<file path="config.mk">
export PLATFORM = asap7
export DESIGN_NAME = tdm_seq_4ch
export DESIGN_NICKNAME = d
export VERILOG_FILES = /design/src/rtl/tdm_seq_4ch.sv
export SDC_FILE = /design/constraint.sdc
export NUM_CORES = 1
export LEC_CHECK = 0
export BUFFER_PORTS_ARGS = -buffer_cell BUFx3_ASAP7_75t_R
export CORE_MARGIN = 1
export CORE_UTILIZATION = 45
export CORNER = BC
export DETAILED_ROUTE_END_ITERATION = 8
export GPL_TIMING_DRIVEN = 0
export PLACE_DENSITY = 0.8
export RECOVER_POWER = 50
export SLEW_MARGIN = 25
export SYNTH_ARGS = -nofsm -noshare
export SYNTH_HDL_FRONTEND = slang
export SYNTH_SLANG_ARGS = --single-unit
</file>
<file path="constraint.sdc">
# times in ps, capacitances in fF
create_clock -name clk -period 117 [get_ports clk]
set_input_delay 23.4 -clock clk [delete_from_list [all_inputs] [get_ports clk]]
set_output_delay 23.4 -clock clk [all_outputs]
set_load 10 [all_outputs]
</file>
<file path="src/rtl/tdm_seq_4ch.sv">
// Slot sequencer for a 4-channel TDM link: snapshots a word for the mux, steps the shared
// selector through slots 0..3 and reassembles the demux outputs into a received word.
module tdm_seq_4ch #(
  parameter int unsigned SLOT_CYCLES = 1
) (
  input  logic       clk,
  input  logic       rst_n,
  input  logic       en,
  input  logic [3:0] I_in,
  output logic [3:0] I_hold,
  output logic [1:0] S,
  output logic       frame_sync,
  input  logic [3:0] f_in,
  output logic [3:0] O,
  output logic       o_valid
);

  localparam int unsigned CW = (SLOT_CYCLES > 1) ? $clog2(SLOT_CYCLES) : 1;
  localparam logic [CW-1:0] CNT_LAST = CW'(SLOT_CYCLES - 1);

  localparam logic ST_IDLE = 1'b0;
  localparam logic ST_RUN  = 1'b1;

  logic          state_q, state_d;
  logic [1:0]    s_q, s_d;
  logic [CW-1:0] cnt_q, cnt_d;
  logic [2:0]    shadow_q, shadow_d;
  logic [3:0]    i_hold_q, i_hold_d;
  logic [3:0]    o_q, o_d;
  logic          o_valid_q, o_valid_d;
  logic          frame_sync_q, frame_sync_d;
  logic          slot_end;

  assign slot_end = (cnt_q == CNT_LAST);

  always_comb begin
    state_d      = state_q;
    s_d          = s_q;
    cnt_d        = cnt_q;
    shadow_d     = shadow_q;
    i_hold_d     = i_hold_q;
    o_d          = o_q;
    o_valid_d    = 1'b0;
    frame_sync_d = 1'b0;

    case (state_q)
      ST_IDLE: begin
        s_d      = 2'd0;
        cnt_d    = '0;
        shadow_d = 3'd0;
        if (en) begin
          i_hold_d     = I_in;
          frame_sync_d = 1'b1;
          state_d      = ST_RUN;
        end
      end
      ST_RUN: begin
        if (!en) begin
          // Abort: drop the partial word, keep O and I_hold as they were.
          state_d  = ST_IDLE;
          s_d      = 2'd0;
          cnt_d    = '0;
          shadow_d = 3'd0;
        end else if (!slot_end) begin
          cnt_d = cnt_q + 1'b1;
        end else begin
          cnt_d = '0;
          if (s_q != 2'd3) begin
            shadow_d[s_q] = f_in[s_q];
            s_d           = s_q + 2'd1;
          end else begin
            // Last slot: publish the word and start the next frame with no gap.
            o_d          = {f_in[3], shadow_q};
            o_valid_d    = 1'b1;
            s_d          = 2'd0;
            i_hold_d     = I_in;
            frame_sync_d = 1'b1;
          end
        end
      end
      default: state_d = ST_IDLE;
    endcase
  end

  always_ff @(posedge clk) begin
    if (!rst_n) begin
      state_q      <= ST_IDLE;
      s_q          <= 2'd0;
      cnt_q        <= '0;
      shadow_q     <= 3'd0;
      i_hold_q     <= 4'd0;
      o_q          <= 4'd0;
      o_valid_q    <= 1'b0;
      frame_sync_q <= 1'b0;
    end else begin
      state_q      <= state_d;
      s_q          <= s_d;
      cnt_q        <= cnt_d;
      shadow_q     <= shadow_d;
      i_hold_q     <= i_hold_d;
      o_q          <= o_d;
      o_valid_q    <= o_valid_d;
      frame_sync_q <= frame_sync_d;
    end
  end

  assign I_hold     = i_hold_q;
  assign S          = s_q;
  assign frame_sync = frame_sync_q;
  assign O          = o_q;
  assign o_valid    = o_valid_q;

endmodule

</file>
==> results of run 1 <==
[flip-flops by register name, indices dropped and copies added (netlist names)]
signal      count
o_valid         1
O               4
state_q         1
frame_sync      1
I_hold          4
S               2
shadow_q        3
[what timing repair did]
item                       CTS  global route
setup buffers                7             4
setup endpoints to repair   22            22
gates resized for setup     32             5
[routing by layer]
layer | up-vias | GRT usage (%) | routed length [um]
M6 | 0 | 0 | 0
M7 | - | 0 | 0
M4 | 14 | 3.01 | 15
M1 | 324 | - | -
M3 | 35 | 11.1 | 91
M2 | 395 | 11.4 | 71
M5 | 0 | 2.99 | 10
[where the power goes]
part,total [mW],switching [mW],internal (mW)
Combinational,0.0817,0.0414,0.0403
Sequential,0.214,0.00280,0.211
Clock,0.122,0.0670,0.0553
Total,0.418,0.111,0.307
[cell families after synthesis]
logic type	count (synthesis)	synth area share, %
compound gates	20	24.2
xor+xnor	1	1.59
simple gates	15	14.5
buf+inv	25	13.3
flops	16	46.4
[synth_stat cells]
master    count
OA211x2       8
BUFx6f        2
INVx2         1
OA21x2        7
AND3x1        7
AOI211x1      4
AND2x2        2
NOR2x1        1
BUFx2         1
XOR2x2        1
OR4x1         4
INVx1        21
DFFHQNx1     16
OR2x6         1
AO21x1        1
[through the flow]
| stage | total power, mW | util [%] | area [sq um] | hold WS, ps |
|---|---|---|---|---|
| 2_1_floorplan | 0.263 | - | 10.1 | 29.5 |
| 3_3_place_gp | 0.285 | 60.3 | 13.0 | 40.1 |
| 3_5_place_dp | 0.285 | 60.3 | 13.0 | 40.0 |
| 4_1_cts | 0.415 | 69.0 | 14.9 | 9.42 |
| 5_1_grt | 0.428 | 70.7 | 15.2 | 9.54 |
| 6_report | 0.418 | 70.7 | 15.2 | 9.75 |
[critical path, stage by stage (launching register included)]
cell      delay, ps
DFFHQNx1         40
BUFx6f           17
INVx5             7
BUFx12f          14
[final timing paths]
kind | slack, ps | to
setup / recovery | -20 | S[0]
hold / removal | 10 | state_q$_SDFF_PN0_
setup reg to reg | -17 | O[0]$_SDFFE_PN0P_
hold reg to reg | 51 | I_hold[2]$_SDFFE_PN0P_
[cell type report]
type                    count  area, sq um
plain buffers               3        0.379
clock buffers               4        0.335
fillers                   121         6.33
inverters                  22         1.11
multi-input cells          36         4.07
flip-flops and latches     16         4.67
well taps                  34        0.991
repair buffers             32         3.69
==> impl_metrics.yaml, run 1 <==
timing:
  finalClockSkew_ps: 1.88
  setup_slack_ps: -20.4
  relSlewSlack_pct: 89.6
  finalCriticalPeriod_ps: 137
  setup_viol: 24
  setup_tns_ps: -228
  tightestPinTransition_ps: 33.4
  finalHoldViolCount: 0
  rsz0062_at_grt: "true"
  fin_crit_sh_pct: 117
  fmax_ghz: 7.28
  slew_viol_final: 0
place:
  dp_hpwl_um: 134
  gp_congestion: 0.475
  dp_cells: 133
  pre_cts_ws_ps: -20.2
  io_buffer_count: 22
cts:
  cts_hold_buffers: 0
  clk_path_buf_depth: 2
  cts_buffers: 3
  cts_root_buf: "BUFx2"
  clk_pin_slew_ps: 21
  cts_tree: "done"
  cts_num_sinks: 16
  htree_levels: 1
  clkLatencyLatePin_ps: 32
routing:
  postRouteAntennaNets: 0
  drtIter0Drc: 20
  vias: 768
  vias_per_cell: 5.22
  wl_per_cell_um: 1.28
  dr.pass1.iters: 3
  finalWirelength_um: 188
  drc: 0
die:
  die_w_um: 6.73
  num_io_pins: 23
  row_count: 17
  die_h_um: 6.73
  start_util_pct: 46.7
  die-area_sq_um: 45.3
  core-area_sq_um: 21.6
hold_path:
  hp-class: "primary input to flop"
  hold_path_depth: 2
  worstHoldStart: "rst_n"
power:
  irDropWorstVdd_v: 0.00930
  p_leak_nw: 11.4
  powerDensity_nw_per_um2: 27400
global_routing:
  gr-total-overflow: 0
  grt_pass1_wl_um: 326
  grt_max_degree: 11
  grtUsageTotal_pct: 5.80
  grt_pass1_vias: 774
synth:
  yosysTopAreaCell: "DFFHQNx1"
  synth_cells: 77
  avgSynthCellArea_sq_um: 0.131
  synth_seq_area_share_pct: 46.4
  synth_cell_types: 15
  yosysWarnings: 1
  synth_seq_cells: 16
  yosysTopAreaCellShare_pct: 46.4
  synth_area_leaders: "DFFHQNx1 46%, OA211x2 9.3%, INVx1 9.1%, OA21x2 7.1%, AOI211x1 7.0%"
  syn_area_sq_um: 10.1
  syn_nets: 88
final_layout:
  final_cell_mix: "18 x BUFx3, 17 x INVx1, 16 x DFFHQNx1"
  layout_commonest_cell: "BUFx3"
  drive_above_1_share_pct: 56.6
  layoutNonFillerInstCount: 147
  syn2layout_area_growth_pct: 51.5
  nNetsFinal: 125
  n_antenna_cell: 0
critical_path:
  crit_path_start_kind: "flop"
  arrival_ps: 114
  r2r-start: "S[0]$_SDFF_PN0_"
  rr_worst_depth: 4
  path_class: "flop to output pin"
  crit_start: "S[0]$_SDFF_PN0_"
  crit_fanout: 4
  worstPathRequired_ps: 94
  crit_path_end_kind: "output pin"
run_status:
  outcome: "finished, violations left"
  violations: "setup timing"
job:
  maxCapViolations: 0
Note: power is estimated with default switching activity, not from simulation.
==> run 2: changes to the inputs <==
--- a/config.mk
+++ b/config.mk
@@ -11,7 +11,7 @@
 export CORNER = BC
 export DETAILED_ROUTE_END_ITERATION = 8
 export GPL_TIMING_DRIVEN = 0
-export PLACE_DENSITY = 0.8
+export PLACE_DENSITY_LB_ADDON = 0.15
 export RECOVER_POWER = 50
 export SLEW_MARGIN = 25
 export SYNTH_ARGS = -nofsm -noshare
==> run 2 against run 1 <==
  * Combinational power fell by 3.9%
  * Power fell by 7.2%
  * Wire length fell by 6.4%
  * The run still ends with setup timing unresolved
  * First-iteration DRC count fell by 60%
  * Cell count fell by 1.4%
  * Clock-buffer cell count fell by 1
  * Worst setup slack improved by 1.8 ps
  * Sequential share of layout area rose by 0.75 points
  * Largest power group unchanged
  * Non-clock buffer count fell by 1
  * Register-to-register slack barely moved
  * Flip-flop and latch count did not move
==> impl_metrics.yaml, run 2 (synthesis results as in run 1) <==
power:
  powerDensity_nw_per_um2: 26100
  irDropWorstVdd_v: 0.00974
  p_leak_nw: 10.9
timing:
  setup_tns_ps: -171
  finalHoldViolCount: 0
  relSlewSlack_pct: 89.8
  fmax_ghz: 7.37
  setup_viol: 20
  slew_viol_final: 0
  timing.hold.ws_ps: 12.2
  tightestPinTransition_ps: 32.7
  setup_slack_ps: -18.6
  fin_crit_sh_pct: 116
  finalClockSkew_ps: 1.50
  rsz0062_at_grt: "true"
  finalCriticalPeriod_ps: 136
routing:
  maxUsedRoutingLayer: "M5"
  drtIter0Drc: 8
  postRouteAntennaNets: 0
  finalWirelength_um: 176
  vias_per_cell: 5.22
  wl_m4_um: 12
  vias: 757
  m3_length_um: 87
  dr.pass1.iters: 2
  drc: 0
  drt-m2-wl_um: 68
  wl_per_cell_um: 1.21
die:
  start_util_pct: 46.7
  die_w_um: 6.73
  num_io_pins: 23
  die-area_sq_um: 45.3
  row_count: 17
  core-area_sq_um: 21.6
  die_h_um: 6.73
run_status:
  outcome: "finished, violations left"
  violations: "setup timing"
hold_path:
  hp-class: "primary input to flop"
final_layout:
  drive_above_1_share_pct: 54.1
  layout_commonest_cell: "INVx1"
  n_antenna_cell: 0
  syn2layout_area_growth_pct: 47.8
  final_cell_area_sq_um: 14.9
  multi_input_area_sq_um: 4.05
  n_fill_cell: 126
  regArea_sq_um: 4.67
  nNetsFinal: 124
  final_cell_mix: "18 x INVx1, 17 x BUFx3, 16 x DFFHQNx1"
critical_path:
  path_cells: "BUFx6f, INVx4, BUFx6f"
  crit_fanout: 7
  cp_slowest_cell: "DFFHQNx1"
  arrival_ps: 112
  slowest_delay_ps: 39
  crit_path_end_kind: "output pin"
  worstPathRequired_ps: 94
  crit_path_start_kind: "flop"
  path_common_cell: "BUFx6f"
  path_class: "flop to output pin"
place:
  dp_hpwl_um: 129
  gp_congestion: 0.494
  io_buffer_count: 22
  placed_cell_area_sq_um: 13.0
cts:
  clk_pin_slew_ps: 19
  cts_hold_buffers: 0
  cts_tree: "done"
  clk_path_buf_depth: 2
  htree_levels: 1
  clkLatencyLatePin_ps: 31
  cts_buffers: 3
  cts_root_buf: "BUFx2"
  cts_num_sinks: 16
global_routing:
  gr-total-overflow: 0
  grtUsageTotal_pct: 5.53
  grt_max_degree: 11
  grt_pass1_wl_um: 314
  grt_pass1_vias: 754
job:
  maxCapViolations: 0
## run 2: changes by cell type in the layout (fill, tap and decap cells not counted), sizes merged
cell  change
BUF       -2
## run 2: power by group
group | leakage [nW] | switching, mW | internal (mW) | total (mW)
Sequential | 2.61 | 0.00283 | 0.211 | 0.214
Combinational | 8.12 | 0.0403 | 0.0382 | 0.0785
Clock | 0.130 | 0.0602 | 0.0350 | 0.0952
Total | 10.9 | 0.103 | 0.285 | 0.388
## run 2: routing by layer
layer | global-route usage, % | vias up
M1 | - | 321
M2 | 11.3 | 397
M3 | 11.1 | 27
M4 | 1.85 | 12
M5 | 2.79 | 0
M6 | 0 | 0
M7 | 0 | -
## run 2: repair_timing
action / CTS / global route
setup buffers: 8 / 4
pin swaps: 0 / 2
gates resized for setup: 30 / 5
setup endpoints to repair: 20 / 24
## run 2: critical path: cells and delay by family (launching register included)
family | cells | cell delay [ps]
buffers and inverters | 3 | 40
flip-flops | 1 | 39
## run 2: final timing paths
path	from	endpoint	slack (ps)	cells after the start
max reg2reg	S[1]$_SDFF_PN0_	O[2]$_SDFFE_PN0P_	-16	4
max	S[1]$_SDFF_PN0_	S[1]	-19	3
min reg2reg	I_hold[0]$_SDFFE_PN0P_	I_hold[0]$_SDFFE_PN0P_	51	2
min	en	state_q$_SDFF_PN0_	12	2
## run 2: per-stage QoR
step	setup WS [ps]	power, mW	instances	utilization, %
2_1_floorplan	-13.9	0.263	77	-
3_3_place_gp	-18.3	0.285	133	60.3
3_5_place_dp	-18.7	0.285	133	60.3
4_1_cts	-17.5	0.388	144	68.4
5_1_grt	-22.4	0.397	145	69.0
6_report	-18.6	0.388	145	69.0
## run 2: area by class of cell
cell class,count,area share (%)
sequential,16,31.4
multi-input combinational,36,27.3
timing repair buffer,31,23.4
inverter,22,7.25
tap,34,6.67
buffer,3,2.55
clock buffer,3,1.47
==> run 3: changes to the inputs <==
--- a/config.mk
+++ b/config.mk
@@ -11,7 +11,7 @@
 export CORNER = BC
 export DETAILED_ROUTE_END_ITERATION = 8
 export GPL_TIMING_DRIVEN = 0
-export PLACE_DENSITY_LB_ADDON = 0.15
+export PLACE_DENSITY = 0.82
 export RECOVER_POWER = 50
 export SLEW_MARGIN = 25
 export SYNTH_ARGS = -nofsm -noshare
==> run 3 against run 2 <==
  * The run still ends with setup timing unresolved
  * First-iteration DRC count increased by 88%
  * Flip-flop and latch count is the same
  * Cell count up 4.1%
  * Clock skew up 0.47 ps
  * Power up 8.1%
  * Critical path depth did not move
  * Via count increased by 11%
  * Sequential share of layout area down 1.4 points
  * Clock-buffer cell count increased by 1
  * Maximum frequency rose by 0.23%
  * Largest power group unchanged
==> impl_metrics.yaml, run 3 (synthesis results as in run 1) <==
critical_path:
  critPathTopFamily: "flip-flops"
  worstPathRequired_ps: 94
  path_common_cell: "BUFx6f"
  crit_path_start_kind: "flop"
  slowest_delay_ps: 40
  cp_slowest_cell: "DFFHQNx1"
  ff2ff_setup_slack_ps: -17
  crit_buf_inv: 3
  crit_fanout: 4
  crit_path_end_kind: "output pin"
  arrival_ps: 112
  path_class: "flop to output pin"
  path_cells: "BUFx6f, INVx4, BUFx6f"
timing:
  tightestPinTransition_ps: 32.4
  fmax_ghz: 7.39
  setup_viol: 24
  slew_viol_final: 0
  finalHoldViolCount: 0
  rsz0062_at_grt: "true"
  setup_tns_ps: -232
  setup_slack_ps: -18.3
  fin_crit_sh_pct: 116
  relSlewSlack_pct: 89.9
  finalCriticalPeriod_ps: 135
  finalClockSkew_ps: 1.97
final_layout:
  final_cell_mix: "23 x BUFx3, 17 x INVx1, 16 x DFFHQNx1"
  final_cell_area_sq_um: 15.5
  drive_above_1_share_pct: 58.1
  n_antenna_cell: 0
  syn2layout_area_growth_pct: 54.5
  regArea_sq_um: 4.67
  nNetsFinal: 129
  n_fill_cell: 110
  layout_commonest_cell: "BUFx3"
  multi_input_area_sq_um: 4.07
place:
  io_buffer_count: 22
  gp_congestion: 0.471
  placed_cell_area_sq_um: 13.0
  dp_hpwl_um: 141
power:
  p_leak_nw: 11.7
  irDropWorstVdd_v: 0.0109
  powerDensity_nw_per_um2: 27000
  design_power_total_mw: 0.419
routing:
  dr.pass1.iters: 2
  wl_per_cell_um: 1.41
  drc: 0
  drtIter0Drc: 15
  vias: 838
  finalWirelength_um: 213
  postRouteAntennaNets: 0
  vias_per_cell: 5.55
cts:
  cts_root_buf: "BUFx2"
  clkLatencyLatePin_ps: 32
  cts_buffers: 3
  cts_tree: "done"
  cts_num_sinks: 16
  clk_path_buf_depth: 2
  htree_levels: 1
  clk_pin_slew_ps: 21
die:
  die_w_um: 6.73
  num_io_pins: 23
  core-area_sq_um: 21.6
  die_h_um: 6.73
  start_util_pct: 46.7
  die-area_sq_um: 45.3
  row_count: 17
global_routing:
  grt_pass1_wl_um: 334
  grtUsageTotal_pct: 6.05
  gr-total-overflow: 0
  grt_pass1_vias: 801
  grt_max_degree: 11
run_status:
  outcome: "finished, violations left"
  violations: "setup timing"
hold_path:
  hp-class: "primary input to flop"
job:
  maxCapViolations: 0
[run 3: cell types whose count changed in the layout (fill, tap and decap cells not counted)]
cell	delta
BUFx6f	-1
BUFx12f	+1
AO21x1	-1
AO21x2	+1
BUFx3	+6
INVx2	+1
INVx1	-1
[run 3: power breakdown]
part	total, mW	switching (mW)	internal [mW]	leakage [nW]
clock	0.122	0.0666	0.0553	0.217
sequential	0.214	0.00291	0.211	2.61
combinational	0.0833	0.0421	0.0412	8.89
total	0.419	0.112	0.308	11.7
[run 3: area by class of cell]
type,instances,share of cell area [%]
well taps,34,6.38
multi-input cells,36,26.2
plain buffers,3,2.44
clock buffers,4,2.16
repair buffers,36,25.8
flip-flops and latches,16,30.0
inverters,22,7.04
[run 3: path summary, 6_finish.rpt]
| check | start | to | cells after the start |
|---|---|---|---|
| worst max-delay path | S[0]$_SDFF_PN0_ | S[0] | 3 |
| worst min-delay path | rst_n | state_q$_SDFF_PN0_ | 2 |
| worst max register to register | S[0]$_SDFF_PN0_ | O[1]$_SDFFE_PN0P_ | 4 |
| worst min register to register | I_hold[3]$_SDFFE_PN0P_ | I_hold[3]$_SDFFE_PN0P_ | 2 |
[run 3: through the flow]
| stage | setup WS, ps | hold slack [ps] | utilization (%) | instances |
|---|---|---|---|---|
| floorplan | -13.9 | 29.5 | - | 77 |
| global placement | -18.1 | 40.2 | 60.3 | 133 |
| detailed placement | -19.0 | 40.7 | 60.3 | 133 |
| CTS | -18.1 | 9.21 | 69.2 | 146 |
| global route | -21.9 | 9.54 | 72.1 | 151 |
| finish | -18.3 | 9.50 | 72.1 | 151 |
[run 3: what timing repair did]
item | CTS | global route
setup buffers | 9 | 6
endpoints found under the setup margin | 21 | 24
gates resized for setup | 30 | 5
pin swaps | 0 | 1
hold buffers | 0 | 0
[run 3: worst reg2reg max path: cells and delay by family, from the launching register on]
| kind | cells | stage delay [ps] |
|---|---|---|
| buffers and inverters | 1 | 17 |
| and+or+nand+nor | 2 | 47 |
| AOI/OAI and AO/OA | 1 | 23 |
| DFF | 1 | 40 |
[run 3: routing by layer]
metal / track usage (%) / routed length, um / part of all wire (%)
M2: 10.2 / 66 / 31
M3: 13.6 / 118 / 55
M4: 2.72 / 16 / 7.5
M5: 2.89 / 12 / 5.6
M6: 0 / 0 / 0
M7: 0 / 0 / 0
